The PDK used here is ASAP7 with modified .lib files: the timing, capacitance and power values were changed, while the .lef, .gds and wire RC files are unchanged. All results below are for the modified .lib, and differ from what the original PDK gives.

[config.mk]
export PLATFORM = asap7
export DESIGN_NAME = level_meter_scheduler_flat
export DESIGN_NICKNAME = d
export VERILOG_FILES = /design/src/rtl/level_meter_scheduler_if.sv /design/src/rtl/level_meter_scheduler.sv /design/src/flat_wrapper.sv
export SDC_FILE = /design/constraint.sdc
export NUM_CORES = 1
export LEC_CHECK = 0
export BUFFER_PORTS_ARGS = -buffer_cell BUFx3_ASAP7_75t_R
export CAP_MARGIN = 15
export CELL_PAD_IN_SITES_DETAIL_PLACEMENT = 0
export CELL_PAD_IN_SITES_GLOBAL_PLACEMENT = 1
export CORE_AREA = 3 3 19.9 18.4
export CORNER = WC
export DETAILED_ROUTE_END_ITERATION = 10
export DIE_AREA = 0 0 22.9 21.4
export PLACE_DENSITY_LB_ADDON = 0.1
export SLEW_MARGIN = 20
export SYNTH_ARGS = -nofsm -noshare
export SYNTH_HDL_FRONTEND = slang
export SYNTH_SLANG_ARGS = --single-unit
export WC_NLDM_LIB_FILES = /design/modified/asap7sc7p5t_AO_RVT_SS_nldm_211120.lib /design/modified/asap7sc7p5t_INVBUF_RVT_SS_nldm_220122.lib /design/modified/asap7sc7p5t_OA_RVT_SS_nldm_211120.lib /design/modified/asap7sc7p5t_SIMPLE_RVT_SS_nldm_211120.lib /design/modified/asap7sc7p5t_SEQ_RVT_SS_nldm_220123.lib
[constraint.sdc]
# times in ps, capacitances in fF
create_clock -name Clock -period 1740 [get_ports Clock]
set_input_delay 87 -clock Clock [delete_from_list [all_inputs] [get_ports Clock]]
set_output_delay 87 -clock Clock [all_outputs]
set_load 0.5 [all_outputs]
[src/rtl/level_meter_scheduler_if.sv]
// Stereo PCM input, converter handshake and display outputs
// of the level meter scheduler, bundled for port connection.
interface level_meter_scheduler_if;
    logic        i_valid;
    logic        i_ready;
    logic [15:0] pcm_left;
    logic [15:0] pcm_right;

    logic        conv_valid;
    logic        conv_ready;
    logic [14:0] conv_pcm;
    logic        conv_o_valid;
    logic        conv_o_ready;
    logic [4:0]  conv_position;

    logic [4:0]  level_left;
    logic [4:0]  level_right;
    logic [4:0]  peak_left;
    logic [4:0]  peak_right;
    logic        update;

    modport slave (
        input  i_valid, pcm_left, pcm_right,
        input  conv_ready, conv_o_valid, conv_position,
        output i_ready,
        output conv_valid, conv_pcm, conv_o_ready,
        output level_left, level_right, peak_left, peak_right,
        output update
    );

    modport master (
        output i_valid, pcm_left, pcm_right,
        output conv_ready, conv_o_valid, conv_position,
        input  i_ready,
        input  conv_valid, conv_pcm, conv_o_ready,
        input  level_left, level_right, peak_left, peak_right,
        input  update
    );
endinterface

[src/rtl/level_meter_scheduler.sv]
// Stereo peak accumulator that time-shares one PCM-to-position
// converter per window and publishes level/peak-hold markers.
module level_meter_scheduler #(
    parameter int unsigned WINDOW       = 1024,
    parameter int unsigned HOLD_UPDATES = 16
) (
    input logic Clock,
    input logic Reset,
    level_meter_scheduler_if.slave bus
);

    localparam logic [15:0] LAST = 16'(WINDOW - 1);
    localparam logic [7:0]  HOLD = 8'(HOLD_UPDATES);

    typedef enum logic [2:0] {
        IDLE, SEND_L, WAIT_L, SEND_R, WAIT_R, PUBLISH
    } state_t;

    typedef struct packed {
        logic [4:0] peak;
        logic [7:0] hold;
    } hold_t;

    state_t      state, state_n;
    logic [15:0] count, count_n;
    logic [14:0] acc_l, acc_r;
    logic [14:0] snap_l, snap_r;
    logic [14:0] mag_l, mag_r;
    logic [14:0] max_l, max_r;
    logic        pending, pending_n, pend_clr;
    logic        ready_q, ready_n;
    logic        accept, at_last, snap_take;
    logic [4:0]  pos_l, pos_r;
    logic [4:0]  level_l, level_r;
    hold_t       hold_l, hold_r;
    hold_t       hold_l_n, hold_r_n;
    logic        update_q;
    logic        conv_valid, conv_o_ready, publish;
    logic [14:0] conv_pcm;

    function automatic logic [14:0] magnitude(input logic [15:0] x);
        logic [15:0] neg;
        neg = ~x + 16'd1;
        if (!x[15])
            return x[14:0];
        // only -32768 negates to a value with bit 15 still set
        if (neg[15])
            return 15'h7fff;
        return neg[14:0];
    endfunction

    function automatic hold_t hold_step(
        input logic [4:0] pos,
        input hold_t      cur
    );
        hold_t nxt;
        nxt = cur;
        if (pos >= cur.peak) begin
            nxt.peak = pos;
            nxt.hold = HOLD;
        end else if (cur.hold != 8'd0) begin
            nxt.hold = cur.hold - 8'd1;
        end else begin
            nxt.peak = (pos > cur.peak - 5'd1) ? pos : cur.peak - 5'd1;
        end
        return nxt;
    endfunction

    assign mag_l     = magnitude(bus.pcm_left);
    assign mag_r     = magnitude(bus.pcm_right);
    assign max_l     = (mag_l > acc_l) ? mag_l : acc_l;
    assign max_r     = (mag_r > acc_r) ? mag_r : acc_r;
    assign accept    = bus.i_valid & ready_q;
    assign at_last   = (count == LAST);
    assign snap_take = accept & at_last;
    assign hold_l_n  = hold_step(pos_l, hold_l);
    assign hold_r_n  = hold_step(pos_r, hold_r);

    always_ff @(posedge Clock or posedge Reset) begin
        if (Reset)
            state <= IDLE;
        else
            state <= state_n;
    end

    always_comb begin
        state_n      = state;
        conv_valid   = 1'b0;
        conv_pcm     = 15'd0;
        conv_o_ready = 1'b0;
        pend_clr     = 1'b0;
        publish      = 1'b0;
        unique case (state)
            IDLE: begin
                if (pending) begin
                    pend_clr = 1'b1;
                    state_n  = SEND_L;
                end
            end
            SEND_L: begin
                conv_valid = 1'b1;
                conv_pcm   = snap_l;
                if (bus.conv_ready)
                    state_n = WAIT_L;
            end
            WAIT_L: begin
                conv_o_ready = 1'b1;
                if (bus.conv_o_valid)
                    state_n = SEND_R;
            end
            SEND_R: begin
                conv_valid = 1'b1;
                conv_pcm   = snap_r;
                if (bus.conv_ready)
                    state_n = WAIT_R;
            end
            WAIT_R: begin
                conv_o_ready = 1'b1;
                if (bus.conv_o_valid)
                    state_n = PUBLISH;
            end
            PUBLISH: begin
                publish = 1'b1;
                state_n = IDLE;
            end
            default: state_n = IDLE;
        endcase
    end

    // i_ready is registered from next-cycle values so the last pair
    // of a window is never offered while the snapshot is still busy
    always_comb begin
        count_n = count;
        if (accept)
            count_n = at_last ? 16'd0 : count + 16'd1;
        pending_n = snap_take | (pending & ~pend_clr);
        ready_n   = !((count_n == LAST) &&
                      (pending_n || (state_n != IDLE)));
    end

    always_ff @(posedge Clock or posedge Reset) begin
        if (Reset) begin
            count   <= 16'd0;
            pending <= 1'b0;
            ready_q <= 1'b0;
            acc_l   <= 15'd0;
            acc_r   <= 15'd0;
            snap_l  <= 15'd0;
            snap_r  <= 15'd0;
        end else begin
            count   <= count_n;
            pending <= pending_n;
            ready_q <= ready_n;
            if (accept) begin
                acc_l <= at_last ? 15'd0 : max_l;
                acc_r <= at_last ? 15'd0 : max_r;
            end
            if (snap_take) begin
                snap_l <= max_l;
                snap_r <= max_r;
            end
        end
    end

    always_ff @(posedge Clock or posedge Reset) begin
        if (Reset) begin
            pos_l <= 5'd0;
            pos_r <= 5'd0;
        end else begin
            if (state == WAIT_L && bus.conv_o_valid)
                pos_l <= bus.conv_position;
            if (state == WAIT_R && bus.conv_o_valid)
                pos_r <= bus.conv_position;
        end
    end

    always_ff @(posedge Clock or posedge Reset) begin
        if (Reset) begin
            level_l  <= 5'd0;
            level_r  <= 5'd0;
            hold_l   <= '0;
            hold_r   <= '0;
            update_q <= 1'b0;
        end else begin
            update_q <= publish;
            if (publish) begin
                level_l <= pos_l;
                level_r <= pos_r;
                hold_l  <= hold_l_n;
                hold_r  <= hold_r_n;
            end
        end
    end

    assign bus.i_ready      = ready_q;
    assign bus.conv_valid   = conv_valid;
    assign bus.conv_pcm     = conv_pcm;
    assign bus.conv_o_ready = conv_o_ready;
    assign bus.level_left   = level_l;
    assign bus.level_right  = level_r;
    assign bus.peak_left    = hold_l.peak;
    assign bus.peak_right   = hold_r.peak;
    assign bus.update       = update_q;

endmodule

[src/flat_wrapper.sv]
// flat-port wrapper written by rule: the top's interface ports become plain ports
module level_meter_scheduler_flat 
#(
    parameter int unsigned WINDOW       = 1024,
    parameter int unsigned HOLD_UPDATES = 16
)
  (Clock, Reset, bus_i_valid, bus_pcm_left, bus_pcm_right, bus_conv_ready, bus_conv_o_valid, bus_conv_position, bus_i_ready, bus_conv_valid, bus_conv_pcm, bus_conv_o_ready, bus_level_left, bus_level_right, bus_peak_left, bus_peak_right, bus_update);
  level_meter_scheduler_if bus_i ();
  input logic Clock;
  input logic Reset;
  input wire logic [$bits(bus_i.i_valid)-1:0] bus_i_valid;
  input wire logic [$bits(bus_i.pcm_left)-1:0] bus_pcm_left;
  input wire logic [$bits(bus_i.pcm_right)-1:0] bus_pcm_right;
  input wire logic [$bits(bus_i.conv_ready)-1:0] bus_conv_ready;
  input wire logic [$bits(bus_i.conv_o_valid)-1:0] bus_conv_o_valid;
  input wire logic [$bits(bus_i.conv_position)-1:0] bus_conv_position;
  output wire logic [$bits(bus_i.i_ready)-1:0] bus_i_ready;
  output wire logic [$bits(bus_i.conv_valid)-1:0] bus_conv_valid;
  output wire logic [$bits(bus_i.conv_pcm)-1:0] bus_conv_pcm;
  output wire logic [$bits(bus_i.conv_o_ready)-1:0] bus_conv_o_ready;
  output wire logic [$bits(bus_i.level_left)-1:0] bus_level_left;
  output wire logic [$bits(bus_i.level_right)-1:0] bus_level_right;
  output wire logic [$bits(bus_i.peak_left)-1:0] bus_peak_left;
  output wire logic [$bits(bus_i.peak_right)-1:0] bus_peak_right;
  output wire logic [$bits(bus_i.update)-1:0] bus_update;
  assign bus_i.i_valid = bus_i_valid;
  assign bus_i.pcm_left = bus_pcm_left;
  assign bus_i.pcm_right = bus_pcm_right;
  assign bus_i.conv_ready = bus_conv_ready;
  assign bus_i.conv_o_valid = bus_conv_o_valid;
  assign bus_i.conv_position = bus_conv_position;
  assign bus_i_ready = bus_i.i_ready;
  assign bus_conv_valid = bus_i.conv_valid;
  assign bus_conv_pcm = bus_i.conv_pcm;
  assign bus_conv_o_ready = bus_i.conv_o_ready;
  assign bus_level_left = bus_i.level_left;
  assign bus_level_right = bus_i.level_right;
  assign bus_peak_left = bus_i.peak_left;
  assign bus_peak_right = bus_i.peak_right;
  assign bus_update = bus_i.update;
  level_meter_scheduler #(.WINDOW(WINDOW), .HOLD_UPDATES(HOLD_UPDATES)) u_core (.Clock(Clock), .Reset(Reset), .bus(bus_i));
endmodule
[asap7_excerpts/config.mk]
# Excerpt of asap7/config.mk
# A value set with ?= is a default, which the design's own settings replace.
export DONT_USE_CELLS          = *x1p*_ASAP7* *xp*_ASAP7*
export DONT_USE_CELLS          += SDF* ICG*
export MIN_ROUTING_LAYER       ?= M2
export MIN_CLK_ROUTING_LAYER   ?= M4
export MAX_ROUTING_LAYER       ?= M7
[asap7_excerpts/tech.lef]
# Excerpt of asap7/lef/asap7_tech_1x_201209.lef
LAYER M1
  TYPE ROUTING ;
  DIRECTION VERTICAL ;
  PITCH 0.036 ;
  WIDTH 0.018 ;
END M1
LAYER M2
  TYPE ROUTING ;
  DIRECTION HORIZONTAL ;
  WIDTH 0.018 ;
  PITCH 0.045 0.036 ;
END M2
LAYER M3
  TYPE ROUTING ;
  DIRECTION VERTICAL ;
  PITCH 0.036 ;
  WIDTH 0.018 ;
END M3
LAYER M4
  TYPE ROUTING ;
  DIRECTION HORIZONTAL ;
  PITCH 0.048 ;
  WIDTH 0.024 ;
END M4
LAYER M5
  TYPE ROUTING ;
  DIRECTION VERTICAL ;
  PITCH 0.048 ;
  WIDTH 0.024 ;
END M5
LAYER M6
  TYPE ROUTING ;
  DIRECTION HORIZONTAL ;
  PITCH 0.064 ;
  WIDTH 0.032 ;
END M6
LAYER M7
  TYPE ROUTING ;
  DIRECTION VERTICAL ;
  PITCH 0.064 ;
  WIDTH 0.032 ;
  TYPE ROUTING ;
  DIRECTION VERTICAL ;
END M7
# Excerpt of asap7/lef/asap7sc7p5t_28_R_1x_220121a.lef
SITE asap7sc7p5t
  CLASS CORE ;
  SIZE 0.054 BY 0.270 ;
END asap7sc7p5t
[asap7_excerpts/setRC.tcl]
# Excerpt of asap7/setRC.tcl
# Resistance in kohm and capacitance in fF, per um of wire. Final timing uses extracted values instead.
set_layer_rc -layer M2 -resistance 4.62311E-02 -capacitance 1.84542E-01
set_layer_rc -layer M3 -resistance 3.63251E-02 -capacitance 1.53955E-01
set_layer_rc -layer M4 -resistance 2.03083E-02 -capacitance 1.89434E-01
set_layer_rc -layer M5 -resistance 1.93005E-02 -capacitance 1.71593E-01
set_layer_rc -layer M6 -resistance 1.18619E-02 -capacitance 1.76146E-01
set_layer_rc -layer M7 -resistance 1.25311E-02 -capacitance 1.47030E-01
set_wire_rc -signal -resistance 3.23151E-02 -capacitance 1.73323E-01
set_wire_rc -clock -resistance 5.13971E-02 -capacitance 1.44549E-01
[asap7_excerpts/modified/cells.lib]
/* modified .lib: these are not the original PDK's values */
/* Excerpt of the modified library that the flow read. Cells: for some kinds of gate, the type with
   the most instances after synthesis of run 1. Some cells of the worst setup path after layout of
   run 1 are included. Some of that path's arcs have their delay table, with only the index points
   near the path's slews and loads. Of an arc's conditions, only those that set its delay on the
   path are kept. Further tables are examples, with their first few index points only. All files
   have the units and conditions of the first. Other cells, attributes and tables are omitted. */
/* /design/modified/asap7sc7p5t_AO_RVT_SS_nldm_211120.lib (modified) */
library (asap7sc7p5t_AO_RVT_SS_nldm_211120) {
  delay_model : table_lookup;
  capacitive_load_unit (1,ff);
  leakage_power_unit : "1pW";
  time_unit : "1ps";
  voltage_unit : "1V";
  nom_voltage : 0.63;
  lu_table_template (delay_template_7x7_x1) {
    variable_1 : input_net_transition;
    variable_2 : total_output_net_capacitance;
  }
  cell (AO21x1_ASAP7_75t_R) {
    area : 0.08748;
    leakage_power () {
      value : 2106.15;
    }
    pin (Y) {
      direction : output;
      function : "(A1 * A2) + (B)";
    }
    pin (A1) {
      direction : input;
      capacitance : 0.432185;
    }
    pin (A2) {
      direction : input;
      capacitance : 0.443732;
    }
    pin (B) {
      direction : input;
      capacitance : 0.444478;
    }
  }
  cell (AOI21x1_ASAP7_75t_R) {
    area : 0.11664;
    pin (Y) {
      direction : output;
      function : "(!A1 * !B) + (!A2 * !B)";
      timing () {
        related_pin : "A1";
        timing_sense : negative_unate;
        timing_type : combinational;
        cell_fall (delay_template_7x7_x1) {
          index_1 ("20, 40");
          index_2 ("5.76, 11.52");
          values ( \
            "24.4954, 40.5377", \
            "28.9902, 44.9719" \
          );
        }
      }
    }
    pin (A1) {
      direction : input;
      capacitance : 0.864738;
    }
    pin (A2) {
      direction : input;
      capacitance : 0.743696;
    }
    pin (B) {
      direction : input;
      capacitance : 0.895734;
    }
  }
}
/* /design/modified/asap7sc7p5t_INVBUF_RVT_SS_nldm_220122.lib (modified) */
library (asap7sc7p5t_INVBUF_RVT_SS_nldm_211120) {
  lu_table_template (delay_template_7x7_x1) {
    variable_1 : input_net_transition;
    variable_2 : total_output_net_capacitance;
  }
  power_lut_template (power_template_7x7_x1) {
    variable_1 : input_transition_time;
    variable_2 : total_output_net_capacitance;
  }
  cell (BUFx2_ASAP7_75t_R) {
    area : 0.0729;
    leakage_power () {
      value : 2451.67;
    }
    pin (Y) {
      direction : output;
      function : "A";
      internal_power () {
        related_pin : "A";
        rise_power (power_template_7x7_x1) {
          index_1 ("5, 10, 20");
          index_2 ("1.44, 2.88, 5.76");
          values ( \
            "0.109547, 0.114537, 0.118442", \
            "0.108033, 0.112855, 0.116802", \
            "0.104701, 0.108787, 0.112954" \
          );
        }
      }
    }
    pin (A) {
      direction : input;
      capacitance : 0.612865;
    }
  }
  cell (BUFx6f_ASAP7_75t_R) {
    area : 0.1458;
    pin (Y) {
      direction : output;
      function : "A";
      timing () {
        related_pin : "A";
        timing_sense : positive_unate;
        timing_type : combinational;
        cell_fall (delay_template_7x7_x1) {
          index_1 ("40, 80");
          index_2 ("5.76, 11.52");
          values ( \
            "40.66, 46.5007", \
            "51.4637, 57.6528" \
          );
        }
      }
    }
    pin (A) {
      direction : input;
      capacitance : 1.35428;
    }
  }
  cell (INVx1_ASAP7_75t_R) {
    area : 0.04374;
    leakage_power () {
      value : 537.44;
    }
    pin (Y) {
      direction : output;
      function : "!A";
      timing () {
        related_pin : "A";
        timing_sense : negative_unate;
        timing_type : combinational;
        cell_rise (delay_template_7x7_x1) {
          index_1 ("20, 40");
          index_2 ("0.72, 1.44");
          values ( \
            "15.21, 20.0288", \
            "20.1677, 26.8262" \
          );
        }
      }
    }
    pin (A) {
      direction : input;
      capacitance : 0.491951;
    }
  }
}
/* /design/modified/asap7sc7p5t_OA_RVT_SS_nldm_211120.lib (modified) */
library (asap7sc7p5t_OA_RVT_SS_nldm_211120) {
  lu_table_template (delay_template_7x7_x1) {
    variable_1 : input_net_transition;
    variable_2 : total_output_net_capacitance;
  }
  cell (OA211x2_ASAP7_75t_R) {
    area : 0.11664;
    leakage_power () {
      value : 1750.88;
    }
    pin (Y) {
      direction : output;
      function : "(A1 * B * C) + (A2 * B * C)";
      timing () {
        related_pin : "C";
        timing_sense : positive_unate;
        timing_type : combinational;
        when : "(A1 * A2 * B)";
        cell_fall (delay_template_7x7_x1) {
          index_1 ("80, 160, 320");
          index_2 ("1.44, 2.88");
          values ( \
            "93.4913, 100.472", \
            "123.36, 130.892", \
            "165.921, 174.383" \
          );
        }
      }
    }
    pin (A1) {
      direction : input;
      capacitance : 0.452518;
    }
    pin (A2) {
      direction : input;
      capacitance : 0.481403;
    }
    pin (B) {
      direction : input;
      capacitance : 0.364942;
    }
    pin (C) {
      direction : input;
      capacitance : 0.375156;
    }
  }
}
/* /design/modified/asap7sc7p5t_SIMPLE_RVT_SS_nldm_211120.lib (modified) */
library (asap7sc7p5t_SIMPLE_RVT_SS_nldm_211120) {
  lu_table_template (delay_template_7x7_x1) {
    variable_1 : input_net_transition;
    variable_2 : total_output_net_capacitance;
  }
  power_lut_template (power_template_7x7_x1) {
    variable_1 : input_transition_time;
    variable_2 : total_output_net_capacitance;
  }
  cell (AND3x1_ASAP7_75t_R) {
    area : 0.08748;
    leakage_power () {
      value : 1809.36;
    }
    pin (Y) {
      direction : output;
      function : "(A * B * C)";
      timing () {
        related_pin : "A";
        timing_sense : positive_unate;
        timing_type : combinational;
        cell_rise (delay_template_7x7_x1) {
          index_1 ("5, 10");
          index_2 ("0.72, 1.44");
          values ( \
            "22.6541, 26.7752", \
            "23.5092, 27.606" \
          );
        }
      }
    }
    pin (A) {
      direction : input;
      capacitance : 0.526721;
    }
    pin (B) {
      direction : input;
      capacitance : 0.490688;
    }
    pin (C) {
      direction : input;
      capacitance : 0.489929;
    }
  }
  cell (MAJx2_ASAP7_75t_R) {
    area : 0.13122;
    leakage_power () {
      value : 2663.74;
    }
    pin (Y) {
      direction : output;
      function : "(A * B) + (A * C) + (B * C)";
      timing () {
        related_pin : "A";
        timing_sense : positive_unate;
        timing_type : combinational;
        cell_rise (delay_template_7x7_x1) {
          index_1 ("5, 10");
          index_2 ("1.44, 2.88");
          values ( \
            "24.7338, 29.3276", \
            "25.9236, 30.5046" \
          );
        }
      }
    }
    pin (A) {
      direction : input;
      capacitance : 0.533645;
    }
    pin (B) {
      direction : input;
      capacitance : 1.00438;
    }
    pin (C) {
      direction : input;
      capacitance : 0.847316;
    }
  }
  cell (NAND2x1_ASAP7_75t_R) {
    area : 0.08748;
    leakage_power () {
      value : 1417.66;
    }
    pin (Y) {
      direction : output;
      function : "(!A) + (!B)";
      timing () {
        related_pin : "A";
        timing_sense : negative_unate;
        timing_type : combinational;
        cell_rise (delay_template_7x7_x1) {
          index_1 ("5, 10");
          index_2 ("0.72, 1.44");
          values ( \
            "11.1712, 14.7134", \
            "12.3983, 15.9709" \
          );
        }
      }
    }
    pin (A) {
      direction : input;
      capacitance : 1.12838;
    }
    pin (B) {
      direction : input;
      capacitance : 1.12782;
    }
  }
  cell (NOR2x1_ASAP7_75t_R) {
    area : 0.08748;
    leakage_power () {
      value : 1041.45;
    }
    pin (Y) {
      direction : output;
      function : "(!A * !B)";
      timing () {
        related_pin : "A";
        timing_sense : negative_unate;
        timing_type : combinational;
        cell_rise (delay_template_7x7_x1) {
          index_1 ("5, 10");
          index_2 ("0.72, 1.44");
          values ( \
            "11.0163, 14.6899", \
            "12.3057, 16.0065" \
          );
        }
      }
    }
    pin (A) {
      direction : input;
      capacitance : 0.921401;
    }
    pin (B) {
      direction : input;
      capacitance : 0.936541;
    }
  }
  cell (OR3x1_ASAP7_75t_R) {
    area : 0.08748;
    leakage_power () {
      value : 913.322;
    }
    pin (Y) {
      direction : output;
      function : "(A) + (B) + (C)";
      internal_power () {
        related_pin : "C";
        rise_power (power_template_7x7_x1) {
          index_1 ("5, 10");
          index_2 ("0.72, 1.44");
          values ( \
            "0.0511862, 0.0530221", \
            "0.0501631, 0.0519996" \
          );
        }
      }
    }
    pin (A) {
      direction : input;
      capacitance : 0.510736;
    }
    pin (B) {
      direction : input;
      capacitance : 0.47514;
    }
    pin (C) {
      direction : input;
      capacitance : 0.475624;
    }
  }
  cell (OR5x1_ASAP7_75t_R) {
    area : 0.11664;
    pin (Y) {
      direction : output;
      function : "(A) + (B) + (C) + (D) + (E)";
      timing () {
        related_pin : "E";
        timing_sense : positive_unate;
        timing_type : combinational;
        cell_fall (delay_template_7x7_x1) {
          index_1 ("10, 20, 40");
          index_2 ("1.44, 2.88");
          values ( \
            "56.805, 64.8683", \
            "58.1722, 66.219", \
            "60.3895, 68.4577" \
          );
        }
      }
    }
    pin (A) {
      direction : input;
      capacitance : 0.449244;
    }
    pin (B) {
      direction : input;
      capacitance : 0.404307;
    }
    pin (C) {
      direction : input;
      capacitance : 0.40287;
    }
    pin (D) {
      direction : input;
      capacitance : 0.404061;
    }
    pin (E) {
      direction : input;
      capacitance : 0.438653;
    }
  }
  cell (TIEHIx1_ASAP7_75t_R) {
    area : 0.04374;
    leakage_power () {
      value : 1.09466;
    }
    pin (H) {
      direction : output;
      function : "1";
    }
  }
  cell (XNOR2x2_ASAP7_75t_R) {
    area : 0.16038;
    leakage_power () {
      value : 4067.15;
    }
    pin (Y) {
      direction : output;
      function : "(A * B) + (!A * !B)";
      timing () {
        related_pin : "A";
        timing_sense : positive_unate;
        timing_type : combinational;
        when : "B";
        cell_rise (delay_template_7x7_x1) {
          index_1 ("5, 10");
          index_2 ("1.44, 2.88");
          values ( \
            "33.1927, 39.3184", \
            "34.5702, 40.6981" \
          );
        }
      }
    }
    pin (A) {
      direction : input;
      capacitance : 0.857081;
    }
    pin (B) {
      direction : input;
      capacitance : 0.815851;
    }
  }
}
/* /design/modified/asap7sc7p5t_SEQ_RVT_SS_nldm_220123.lib (modified) */
library (asap7sc7p5t_SEQ_RVT_SS_nldm_220123) {
  lu_table_template (delay_template_7x7) {
    variable_1 : input_net_transition;
    variable_2 : total_output_net_capacitance;
  }
  power_lut_template (passive_power_template_7x1) {
    variable_1 : input_transition_time;
  }
  cell (DFFASRHQNx1_ASAP7_75t_R) {
    area : 0.37908;
    leakage_power () {
      value : 5886.45;
    }
    pin (QN) {
      direction : output;
      function : "IQN";
      timing () {
        related_pin : "CLK";
        timing_sense : non_unate;
        timing_type : rising_edge;
        cell_fall (delay_template_7x7) {
          index_1 ("10, 20, 40");
          index_2 ("2.88, 5.76");
          values ( \
            "66.6225, 79.5602", \
            "68.9428, 81.8861", \
            "73.2986, 86.2331" \
          );
        }
      }
    }
    pin (CLK) {
      direction : input;
      capacitance : 0.442662;
      internal_power () {
        when : "(!D * !RESETN * !SETN * !QN)";
        rise_power (passive_power_template_7x1) {
          index_1 ("5, 10, 20");
          values ( \
            "0.165569, 0.164343, 0.162401" \
          );
        }
      }
    }
    pin (D) {
      direction : input;
      capacitance : 0.538367;
    }
    pin (RESETN) {
      direction : input;
      capacitance : 0.718106;
    }
    pin (SETN) {
      direction : input;
      capacitance : 1.04694;
    }
    ff (IQN,IQNN) {
      clear : "!SETN";
      clocked_on : "CLK";
      next_state : "!D";
      preset : "!RESETN";
    }
  }
}
The following results are with the modified .lib, not the original.
== The excerpt's cells in the synthesized netlist of run 1 ==
{| class="wikitable"
|+ Cells by type
! cell type !! count !! area of all instances (um^2)
|-
| DFFASRHQNx1 || 128 || 48.522
|-
| BUFx2 || 127 || 9.258
|-
| INVx1 || 110 || 4.811
|-
| OR3x1 || 78 || 6.823
|-
| NAND2x1 || 65 || 5.686
|-
| OA211x2 || 56 || 6.532
|-
| AO21x1 || 39 || 3.412
|-
| XNOR2x2 || 36 || 5.774
|-
| AND3x1 || 32 || 2.799
|-
| NOR2x1 || 25 || 2.187
|-
| AOI21x1 || 17 || 1.983
|-
| MAJx2 || 12 || 1.575
|-
| OR5x1 || 10 || 1.166
|-
| BUFx6f || 9 || 1.312
|-
| TIEHIx1 || 1 || 0.044
|-
| types not in the excerpt (26) || 267 || 32.149
|-
| all cells || 1,012 || 134.034
|}

== Worst setup path after layout of run 1, arc by arc ==
Loads are pin plus wire capacitance. Wire resistance can move a delay away from a plain table lookup.

* Path type: register -> register
* Launch clock arrival: 137.7 ps

{| class="wikitable"
|+ Arcs
! cell type !! arc !! edges !! input wire delay (ps) !! input transition (ps) !! fanout !! load (fF) !! cell delay (ps) !! arrival at the output (ps)
|-
| DFFASRHQNx1 || CLK -> QN || rise -> fall || 0.0 || 24.3 || 4 || 3.07 || 70.5 || 208.3
|-
| OR4x1 || D -> Y || fall -> fall || 0.6 || 39.7 || 3 || 1.89 || 52.0 || 260.8
|-
| OR5x1 || E -> Y || fall -> fall || 0.2 || 25.4 || 4 || 2.33 || 63.6 || 324.7
|-
| INVx1 || A -> Y || fall -> rise || 0.2 || 31.8 || 1 || 0.90 || 19.6 || 344.5
|-
| AOI21x1 || A1 -> Y || rise -> fall || 0.1 || 22.5 || 17 || 11.49 || 38.7 || 383.2
|-
| BUFx6f || A -> Y || fall -> fall || 2.8 || 79.0 || 18 || 10.99 || 54.6 || 440.6
|-
| OR2x2 || B -> Y || fall -> fall || 2.3 || 33.3 || 60 || 39.98 || 90.5 || 533.5
|-
| OA211x2 || C -> Y || fall -> fall || 15.8 || 175.2 || 1 || 1.41 || 127.2 || 676.5
|-
| OR4x1 || D -> Y || fall -> fall || 0.3 || 32.6 || 1 || 0.86 || 45.3 || 722.0
|-
| OR5x1 || D -> Y || fall -> fall || 0.1 || 16.9 || 1 || 0.74 || 52.0 || 774.2
|}

* Arrival time: 774.2 ps
* Data required time: 1,869.7 ps
* Slack: 1,095.5 ps

The following results are with the modified .lib, not the original.
==> results of run 1 <==
==> power by group through the flow <==
stage	registers (uW)	logic (uW)	clock network [uW]
after detailed placement	97.9	142	0
after global placement	97.7	141	0
after global routing	98.6	152	73.0
after floorplan	94.8	132	0
final	96.7	143	69.2
after CTS	96.9	143	70.1
==> cell families after synthesis <==
group,after synthesis,share of synthesized area
xor gates and xnor gates,51,0.0612
AOI/OAI and AO/OA,268,0.236
DFF,128,0.362
adders and majority gates,12,0.0117
and+or+nand+nor,301,0.211
other,1,0.000326
buffers and inverters,251,0.118
==> cells in the final DEF (no fill, tap or decap), types with 12 or more instances in the layout <==
master / n
TIEHIx1: 128
AND2x2: 23
BUFx3: 80
NOR2x1: 25
OR4x1: 21
NAND2x1: 65
OA211x2: 56
AO32x1: 33
XNOR2x2: 36
DFFASRHQNx1: 128
BUFx10: 16
OA21x2: 48
MAJx2: 12
AND4x1: 12
OAI21x1: 33
AOI21x1: 17
OR3x1: 78
OR2x2: 19
AND3x1: 32
INVx1: 109
AO21x1: 39
XOR2x2: 13
==> worst max-delay path: cells and delay by family, from the launching register on <==
kind                   cells  cell delay, ps
AOI/OAI and AO/OA          2             166
buffers and inverters      2              74
and+or+nand+nor            5             303
DFF                        1              71
==> per-stage QoR <==
step	cells	instance area (um^2)	hold slack, ps	utilization	setup WS (ps)
detailed placement	1195	140	51.7	0.548	1036
global placement	1192	139	51.8	0.546	1038
floorplan	1139	140	49.3	-	1043
global route	1238	148	5.09	0.579	1078
CTS	1234	147	6.77	0.576	1092
finish	1238	148	9.19	0.579	1096
==> Yosys cell counts, types with 5 or more instances <==
master,number
OA31x2,9
OR2x2,19
AO32x1,33
AND2x2,23
OAI22x1,10
AND4x1,12
OR5x1,10
NOR2x1,25
AO22x1,7
NAND3x1,7
OA21x2,48
AOI211x1,5
OAI21x1,33
AO21x1,39
XOR2x2,13
AND3x1,32
INVx1,110
MAJx2,12
DFFASRHQNx1,128
OA211x2,56
XNOR2x2,36
BUFx2,127
NAND2x1,65
OR4x1,21
BUFx6f,9
OR3x1,78
AOI21x1,17
==> layout make-up <==
| type | count | share of cell area |
|---|---|---|
| clock buffer | 20 | 0.0298 |
| multi-input combinational | 632 | 0.472 |
| timing repair buffer | 96 | 0.0611 |
| sequential | 128 | 0.329 |
| tap | 112 | 0.0221 |
| tie | 128 | 0.0380 |
| clock inverter | 12 | 0.0151 |
| inverter | 110 | 0.0330 |
==> what timing repair did <==
item	4_1_cts	5_1_grt
hold buffers	7	0
setup buffers	0	0
endpoints found under the hold margin	12	0
==> state kept, by name, summed over array words and instances (netlist names) <==
signal / flops
u_core.snap_r: 15
u_core.snap_l: 15
u_core.count: 16
u_core.bus.i_ready: 1
u_core.acc_r: 15
u_core.state: 3
u_core.bus.peak_right: 5
u_core.bus.update: 1
u_core.acc_l: 15
u_core.pos_l: 5
u_core.pending: 1
u_core.bus.level_left: 5
u_core.bus.peak_left: 5
u_core.hold_r: 8
u_core.hold_l: 8
u_core.pos_r: 5
u_core.bus.level_right: 5
==> routing by layer <==
metal / up-vias / track usage
M7: - / 0
M6: 0 / 0
M5: 0 / 0.0174
M4: 56 / 0.0197
M3: 384 / 0.127
M2: 5218 / 0.152
M1: 3541 / -
==> path summary, 6_finish.rpt <==
kind,to,cells after the start
max,u_core.bus.i_ready,9
min,u_core.count[14],2
max reg2reg,u_core.bus.i_ready,9
min reg2reg,u_core.bus.peak_right[3],1
max in group asynchronous,u_core.acc_l[4],5
min in group Clock,u_core.acc_r[5],4
==> run_results.csv, run 1 <==
group,metric,value,unit
cts,clock_path_buffers,2,
final_layout,diodes,0,
status,status,"completed",
pwr,p_seq_frac,0.313,
synthesis,yosys_warnings,1,
cts,cts_resized,0,
cts,insertion_delay,142,ps
synthesis,yosysUniqueCellTypes,41,
grt,grt_pass1_wl,4260,um
critical_path,crit_required,1870,ps
timing,finClkSkew,11.1,ps
timing,rsz0062_at_grt,"false",
critical_path,crit_path_max_fanout,60,
floorplanning,dieArea,490,um^2
synthesis,netlist_area,134,um^2
critical_path,worstSetupEndpointType,"flip-flop",
placement,gp_congestion,0.543,
floorplanning,core,255,um^2
grt,grt_max_degree,77,
cts,cts_tree,"built",
floorplanning,die_w,22.9,um
pwr,netSwitchingFraction,0.411,
placement,dp.final_hpwl,2000,um
timing,tightest_slew,234,ps
cts,clock-sinks,128,
critical_path,crit_chain,"OR4x1 > OR5x1 > INVx1 > AOI21x1 > BUFx6f > OR2x2 > OA211x2 > OR4x1 > OR5x1",
detailed_routing,drt_pass1_iterations,4,
critical_path,rrSetupSlack,1096,ps
grt,track_usage,0.0650,
synthesis,synth_top_area_cell,"DFFASRHQNx1",
detailed_routing,drc,0,
cts,numCtsBuffers,17,
grt,grt_pass1_vias,8410,
synthesis,yosysSeqAreaShare,0.362,
cts,path_clk_slew,26,ps
pwr,comb_power_share,0.463,
cts,htree_levels,4,
timing,setup_viol,0,
critical_path,critPathLaunch,"u_core.count[2]",
final_layout,drive_gt1_frac,0.314,
final_layout,n_fill_cell,1402,
critical_path,cpMaxStageDelayCell,"OA211x2",
synthesis,syn_area_per_cell,0.132,um^2
pwr,power,309,uW
floorplanning,start_util,0.526,
synthesis,synth_flop_cell,"DFFASRHQNx1",
final_layout,finalNetCount,1155,
grt,gr-total-overflow,0,
synthesis,syn_inst,1012,
pwr,internal_power,180,uW
placement,portBuffers,80,
timing,max_freq,1550,MHz
detailed_routing,vias_per_cell,7.43,
pwr,cellPowerDensity,2090,mW/mm^2
floorplanning,rows,56,
final_layout,area_growth,10.1,%
detailed_routing,wl_per_cell,2.17,um
detailed_routing,wl_m3,1310,um
worst_hold_path,hold_path.class,"primary input to asynchronous set/reset pin",
final_layout,seq_area,48.5,um^2
synthesis,ys_top_cells_by_area,"DFFASRHQNx1 36%, BUFx2 6.9%, OR3x1 5.1%, OA211x2 4.9%, XNOR2x2 4.3%",
detailed_routing,m2Wirelength,1100,um
detailed_routing,ant_nets,0,
timing,hold_viol,0,
critical_path,slowest_delay,127,ps
pwr,switchingPower,127,uW
critical_path,arrival,774,ps
pwr,p_leak,1.60,uW
pwr,irDropWorstVdd,0.000806,V
timing,finalCriticalPeriod,644,ps
critical_path,start_kind,"flip-flop",
detailed_routing,top_layer_used,"M5",
critical_path,r2r-start,"u_core.count[2]",
run,cap_viol_max_count,0,
pwr,p_clk_frac,0.224,
detailed_routing,vias,9199,
detailed_routing,routed_wl,2690,um
final_layout,multi_input_area,69.6,um^2
timing,period_share,0.370,
detailed_routing,drt_iter0_markers,261,
floorplanning,boundaryPins,81,
synthesis,async_flop_share,1.00,
detailed_routing,wl_m4,202,um
synthesis,synth.top_cell.area_share,0.362,
timing,setup_tns,0,ps
synthesis,synth-seq-cells,128,
timing,slew_viol_final,0,
cts,clk_root_buffer_cell,"BUFx4",
timing,slew_headroom,0.267,
floorplanning,die_h,21.4,um
critical_path,crit_type,"flip-flop to flip-flop",
No activity file was read; power rests on OpenSTA's default activity.
==> run 2, diff against run 1 <==
--- a/config.mk
+++ b/config.mk
@@ -5,14 +5,15 @@
 export SDC_FILE = /design/constraint.sdc
 export NUM_CORES = 1
 export LEC_CHECK = 0
+export ABC_AREA = 1
 export BUFFER_PORTS_ARGS = -buffer_cell BUFx3_ASAP7_75t_R
 export CAP_MARGIN = 15
 export CELL_PAD_IN_SITES_DETAIL_PLACEMENT = 0
 export CELL_PAD_IN_SITES_GLOBAL_PLACEMENT = 1
-export CORE_AREA = 3 3 19.9 18.4
+export CORE_AREA = 3 3 22.5 20.8
 export CORNER = WC
 export DETAILED_ROUTE_END_ITERATION = 10
-export DIE_AREA = 0 0 22.9 21.4
+export DIE_AREA = 0 0 25.5 23.8
 export PLACE_DENSITY_LB_ADDON = 0.1
 export SLEW_MARGIN = 20
 export SYNTH_ARGS = -nofsm -noshare
==> constraint.sdc (replaced) <==
# times in ps, capacitances in fF
create_clock -name Clock -period 570 [get_ports Clock]
set_input_delay 28.5 -clock Clock [delete_from_list [all_inputs] [get_ports Clock]]
set_output_delay 28.5 -clock Clock [all_outputs]
set_load 0.5 [all_outputs]
The following results are with the modified .lib, not the original.
==> run 2 against run 1 <==
Effect of this change: sequential cell count did not move; largest cell class unchanged; clock power grew to 2.8 times the previous value; sequential share of layout area down 5.2 points; power up 88%; largest power group unchanged; first-iteration DRC count down 53%; clock skew increased by 1.7 ps; area after synthesis increased by 11%; critical endpoint is now bus_conv_pcm[9]; non-clock buffer count grew 106; sequential power rose by 69%; utilization is 6.5 points lower; cell area up 19%; wire length grew 10%.
==> run_results.csv, run 2 <==
group,metric,value,unit
final_layout,final_cell_mix,"235 x INVx1, 170 x NOR2x1, 128 x DFFASRHQNx1, 128 x TIEHIx1, 113 x BUFx2",
critical_path,worstSetupEndpointType,"output pin",
grt,grt_pass1_vias,9599,
critical_path,arrival,421,ps
synthesis,synth_common_cells,"236 x INVx1, 170 x NOR2x1, 128 x DFFASRHQNx1, 110 x AOI21x1, 89 x NAND2x1",
pwr,p_leak,2.22,uW
floorplanning,rows,65,
floorplanning,dieArea,607,um^2
cts,clock-sinks,128,
critical_path,start_kind,"flip-flop",
detailed_routing,vias_per_cell,6.39,
synthesis,synth_flop_cell,"DFFASRHQNx1",
synthesis,synth_top_area_cell,"DFFASRHQNx1",
final_layout,area_growth,17.9,%
final_layout,drive_gt1_frac,0.281,
detailed_routing,m2Wirelength,1360,um
detailed_routing,vias,10354,
pwr,cellPowerDensity,3320,mW/mm^2
floorplanning,core,341,um^2
grt,gr-total-overflow,0,
critical_path,crit_required,542,ps
critical_path,crit_type,"flip-flop to output pin",
cts,htree_levels,4,
cts,insertion_delay,144,ps
synthesis,async_flop_share,1.00,
timing,rsz0062_at_grt,"false",
detailed_routing,drt_iter0_markers,123,
floorplanning,boundaryPins,81,
final_layout,finalNetCount,1519,
grt,grt_pass1_wl,4790,um
timing,slew_headroom,0.320,
detailed_routing,wl_m4,190,um
worst_hold_path,hold_path.class,"primary input to flip-flop",
synthesis,syn_inst,1184,
placement,gp_congestion,0.538,
placement,portBuffers,80,
timing,setup_viol,0,
run,cap_viol_max_count,0,
cts,clock_path_buffers,2,
cts,clk_root_buffer_cell,"BUFx4",
detailed_routing,routed_wl,2960,um
placement,dp.final_hpwl,2260,um
timing,period_share,0.788,
synthesis,synth.top_cell.area_share,0.326,
final_layout,n_fill_cell,1870,
timing,finalCriticalPeriod,449,ps
critical_path,r2r-start,"u_core.count[0]",
status,status,"completed",
final_layout,diodes,0,
synthesis,ys_top_cells_by_area,"DFFASRHQNx1 33%, NOR2x1 10%, AOI21x1 8.6%, AO31x2 7.1%, INVx1 6.9%",
timing,timing.hold.ws,7.78,ps
detailed_routing,wl_m3,1330,um
synthesis,synth_most_common_cell,"INVx1",
detailed_routing,wl_per_cell,1.83,um
worst_hold_path,min_path_cells,7,
pwr,irDropWorstVdd,0.00175,V
cts,cts_tree,"built",
grt,grt_max_degree,67,
synthesis,netlist_area,149,um^2
timing,slew_viol_final,0,
detailed_routing,drc,0,
cts,path_clk_slew,26,ps
final_layout,largest_register,"u_core.count",
timing,tightest_slew,218,ps
final_layout,largest_reg_flops,16,
floorplanning,die_w,25.5,um
detailed_routing,drt_pass1_iterations,3,
final_layout,post-route-util,0.514,
grt,track_usage,0.0595,
critical_path,rr_worst_depth,9,
floorplanning,die_h,23.8,um
critical_path,critPathLaunch,"u_core.state[0]",
detailed_routing,ant_nets,0,
critical_path,crit_path_max_fanout,15,
cts,numCtsBuffers,17,
synthesis,yosys_warnings,1,
timing,finClkSkew,12.9,ps
floorplanning,start_util,0.436,
synthesis,yosysSeqAreaShare,0.326,
final_layout,final_common_cell,"INVx1",
worst_hold_path,min_from,"bus_pcm_left[12]",
timing,max_freq,2230,MHz
timing,setup_tns,0,ps
synthesis,yosysUniqueCellTypes,35,
timing,hold_viol,0,
synthesis,synth-seq-cells,128,
synthesis,syn_area_per_cell,0.126,um^2
-- run 2: changes by cell type after synthesis, moves of 44 or more --
| cell | previous run | this run |
|---|---|---|
| INVx1 | 110 | 236 |
| OA211x2 | 56 | 0 |
| AOI21x1 | 17 | 110 |
| BUFx2 | 127 | 45 |
| OR3x1 | 78 | 3 |
| AO31x2 | 1 | 45 |
| NOR2x1 | 25 | 170 |
-- run 2: routing by layer --
layer / GRT usage / vias to the layer above / part of all wire
M7: 0 / - / 0
M6: 0 / 0 / 0
M5: 0.0135 / 0 / 0.026
M4: 0.0176 / 64 / 0.064
M3: 0.110 / 311 / 0.45
M2: 0.148 / 5744 / 0.46
M1: - / 4235 / -
-- run 2: metrics by stage --
step	cells	worst slack, ps	power, uW	area, um^2
floorplan	1311	130	353	154
global placement	1478	66.3	379	162
detailed placement	1480	67.4	379	162
CTS	1620	112	587	175
global route	1620	94.4	610	175
finish	1620	121	582	175
-- run 2: path summary, 6_finish.rpt --
path	end	slack, ps
worst max-delay path	bus_conv_pcm[9]	121
worst min-delay path	u_core.acc_l[12]	8
worst max register to register	u_core.snap_r[3]	130
worst min register to register	u_core.hold_r[7]	48
max in group asynchronous	u_core.bus.level_left[4]	371
min in group asynchronous	u_core.acc_r[0]	9
-- run 2: logic make-up (layout without fill, tap and decap cells) --
family,Yosys count,in the layout,share of synthesized area
other cells,1,128,0.000294
xor+xnor,18,18,0.0194
flops,128,128,0.326
fa+ha+maj,2,2,0.00177
simple gates,435,435,0.269
buf+inv,293,472,0.101
compound gates,307,307,0.282
-- run 2: critical path, cell delays in order, from the launching register on --
cell and delay (ps):
DFFASRHQNx1 74, INVx1 34, AND3x1 92, AOI22x1 30, INVx1 19, BUFx3 28
-- run 2: cell type report --
type | count | area, um^2 | area share
tap | 130 | 3.79 | 0.0216
sequential | 128 | 48.5 | 0.277
clock buffer | 19 | 3.95 | 0.0225
multi-input combinational | 762 | 85.1 | 0.486
inverter | 238 | 10.5 | 0.0601
timing repair buffer | 202 | 16.4 | 0.0934
tie | 128 | 5.60 | 0.0319
clock inverter | 13 | 1.37 | 0.00782
-- run 2: power by group --
group	internal, uW	switching [uW]	leakage, uW	total, uW
Sequential	141	21.8	0.422	163
Clock	100	94.9	0.121	195
Combinational	88.5	133	1.68	223
Total	329	250	2.22	582
-- run 2: timing repair --
| action | CTS | global route |
|---|---|---|
| setup buffers | 0 | 0 |
| resized for setup | 0 | 0 |
| hold buffers | 108 | 0 |
| endpoints found under the hold margin | 145 | 0 |
==> run 3, diff against run 2 <==
--- a/config.mk
+++ b/config.mk
@@ -10,10 +10,10 @@
 export CAP_MARGIN = 15
 export CELL_PAD_IN_SITES_DETAIL_PLACEMENT = 0
 export CELL_PAD_IN_SITES_GLOBAL_PLACEMENT = 1
-export CORE_AREA = 3 3 22.5 20.8
+export CORE_AREA = 3 3 21.5 19.9
 export CORNER = WC
 export DETAILED_ROUTE_END_ITERATION = 10
-export DIE_AREA = 0 0 25.5 23.8
+export DIE_AREA = 0 0 24.5 22.9
 export PLACE_DENSITY_LB_ADDON = 0.1
 export SLEW_MARGIN = 20
 export SYNTH_ARGS = -nofsm -noshare
==> constraint.sdc (replaced) <==
# times in ps, capacitances in fF
create_clock -name Clock -period 470 [get_ports Clock]
set_input_delay 23.5 -clock Clock [delete_from_list [all_inputs] [get_ports Clock]]
set_output_delay 23.5 -clock Clock [all_outputs]
set_load 0.5 [all_outputs]
The following results are with the modified .lib, not the original.
==> run 3 against run 2 <==
Effect of this change: hold slack worse by 4.5 ps; first-iteration DRC count is 33% higher; non-clock buffer count is 29 higher; clock skew decreased by 2.6 ps; global-route usage is 0.47 points higher; via count up 2.1%; clock power is 24% higher; critical endpoint is now u_core.snap_r[3].
==> run_results.csv, run 3 (synthesized netlist as in run 2, its figures left out) <==
group,metric,value,unit
detailed_routing,ant_nets,0,
detailed_routing,drt_iter0_markers,164,
critical_path,crit_chain,"INVx1 > AND3x1 > AND3x1 > AND3x1 > AND2x2 > AND2x2 > INVx1 > BUFx4f > BUFx4f > AOI21x1 > NOR2x2",
critical_path,start_kind,"flip-flop",
detailed_routing,vias_per_cell,6.44,
final_layout,drive_gt1_frac,0.296,
critical_path,crit_family,"simple AND/OR/NAND/NOR gates",
cts,numCtsBuffers,17,
critical_path,critPathLaunch,"u_core.count[0]",
critical_path,slowest_delay,54,ps
placement,gp_congestion,0.544,
pwr,p_seq_frac,0.276,
timing,slew_headroom,0.582,
detailed_routing,vias,10576,
grt,track_usage,0.0643,
critical_path,worstSetupEndpointType,"flip-flop",
placement,dp_slack,2.91,ps
detailed_routing,drt_pass1_iterations,4,
timing,tightest_slew,134,ps
pwr,internal_power,405,uW
timing,hold_viol,0,
pwr,irDropWorstVdd,0.00219,V
worst_hold_path,min_from,"bus_pcm_left[7]",
detailed_routing,routed_wl,2950,um
floorplanning,die_w,24.5,um
pwr,p_leak,2.30,uW
critical_path,arrival,568,ps
final_layout,finalNetCount,1548,
critical_path,crit_type,"flip-flop to flip-flop",
grt,grt_pass1_vias,9709,
floorplanning,boundaryPins,81,
final_layout,diodes,0,
timing,finalCriticalPeriod,436,ps
grt,grt_max_degree,50,
final_layout,largest_register,"u_core.count",
final_layout,final_cell_mix,"236 x INVx1, 170 x NOR2x1, 133 x BUFx2",
pwr,switchingPower,305,uW
detailed_routing,drc,0,
critical_path,crit_top_cell,"AND3x1",
placement,portBuffers,80,
critical_path,crit_required,602,ps
timing,slew_viol_final,0,
floorplanning,die_h,22.9,um
timing,period_share,0.928,
cts,insertion_delay,143,ps
grt,gr-total-overflow,0,
final_layout,final_common_cell,"INVx1",
floorplanning,dieArea,561,um^2
pwr,netSwitchingFraction,0.428,
pwr,p_clk_frac,0.338,
status,status,"completed",
critical_path,crit_path_max_fanout,6,
final_layout,area_growth,19.6,%
cts,cts_tree,"built",
critical_path,cpMaxStageDelayCell,"DFFASRHQNx1",
critical_path,r2r-start,"u_core.count[0]",
timing,max_freq,2290,MHz
cts,clock_path_buffers,2,
cts,path_clk_slew,26,ps
floorplanning,core,304,um^2
floorplanning,start_util,0.489,
cts,clk_root_buffer_cell,"BUFx4",
placement,dp.final_hpwl,2250,um
run,cap_viol_max_count,0,
timing,rsz0062_at_grt,"false",
final_layout,largest_reg_flops,16,
pwr,comb_power_share,0.386,
timing,finClkSkew,10.3,ps
cts,clock-sinks,128,
pwr,cellPowerDensity,4010,mW/mm^2
critical_path,crit_buf_inv,4,
detailed_routing,wl_per_cell,1.80,um
timing,setup_viol,0,
cts,htree_levels,4,
floorplanning,rows,61,
grt,grt_pass1_wl,4780,um
timing,setup_tns,0,ps
worst_hold_path,hold_path.class,"primary input to flip-flop",
timing,worst_slack,33.8,ps
final_layout,n_fill_cell,1735,
run 3: worst paths after layout:
check	cells past startpoint	end	slack, ps
hold / removal	7	u_core.snap_l[7]	3
setup reg to reg	11	u_core.snap_r[3]	34
min in group asynchronous	5	u_core.pending	10
setup / recovery	11	u_core.snap_r[3]	34
hold reg to reg	1	u_core.hold_r[7]	47
max in group asynchronous	5	u_core.acc_r[9]	394
run 3: metrics by stage:
step,area [um^2],hold WS [ps],std cells,util,total power [uW]
after floorplan,154,29.8,1311,-,428
after global placement,164,46.4,1504,0.541,463
after detailed placement,164,47.2,1504,0.541,465
after CTS,177,0.0760,1636,0.583,718
after global routing,178,0.637,1641,0.585,748
final,178,3.27,1641,0.585,713
run 3: repair_timing:
action / in CTS / in global routing
hold buffers: 100 / 3
setup buffers: 0 / 0
endpoints found under the hold margin: 125 / 5
setup endpoints to repair: 0 / 3
run 3: layout make-up:
| class | instances | area [um^2] | area share |
|---|---|---|---|
| clock inverters | 12 | 1.49 | 0.00836 |
| clock buffers | 20 | 4.10 | 0.0230 |
| multi-input cells | 762 | 85.2 | 0.479 |
| tie cells | 128 | 5.60 | 0.0315 |
| well taps | 122 | 3.56 | 0.0200 |
| repair buffers | 231 | 18.9 | 0.106 |
| inverters | 238 | 10.5 | 0.0593 |
| flip-flops and latches | 128 | 48.5 | 0.273 |
run 3: worst min-delay path: cells and delay by family:
kind	cells	cell delay (ps)
buf+inv	1	20
simple gates	4	70
compound gates	2	46
run 3: metal layers:
layer  up-vias  global-route usage  routed length [um]
M3         381               0.118                1350
M1        4293                   -                   -
M4          73              0.0221                 229
M7           -                   0                   0
M2        5829               0.160                1310
M6           0                   0                   0
M5           0              0.0140                  69
run 3: power groups by stage:
stage,Sequential [uW],Clock (uW),Combinational [uW]
floorplan,196,0,232
global placement,200,0,264
detailed placement,199,0,265
CTS,197,246,276
global route,199,256,293
finish,197,241,275
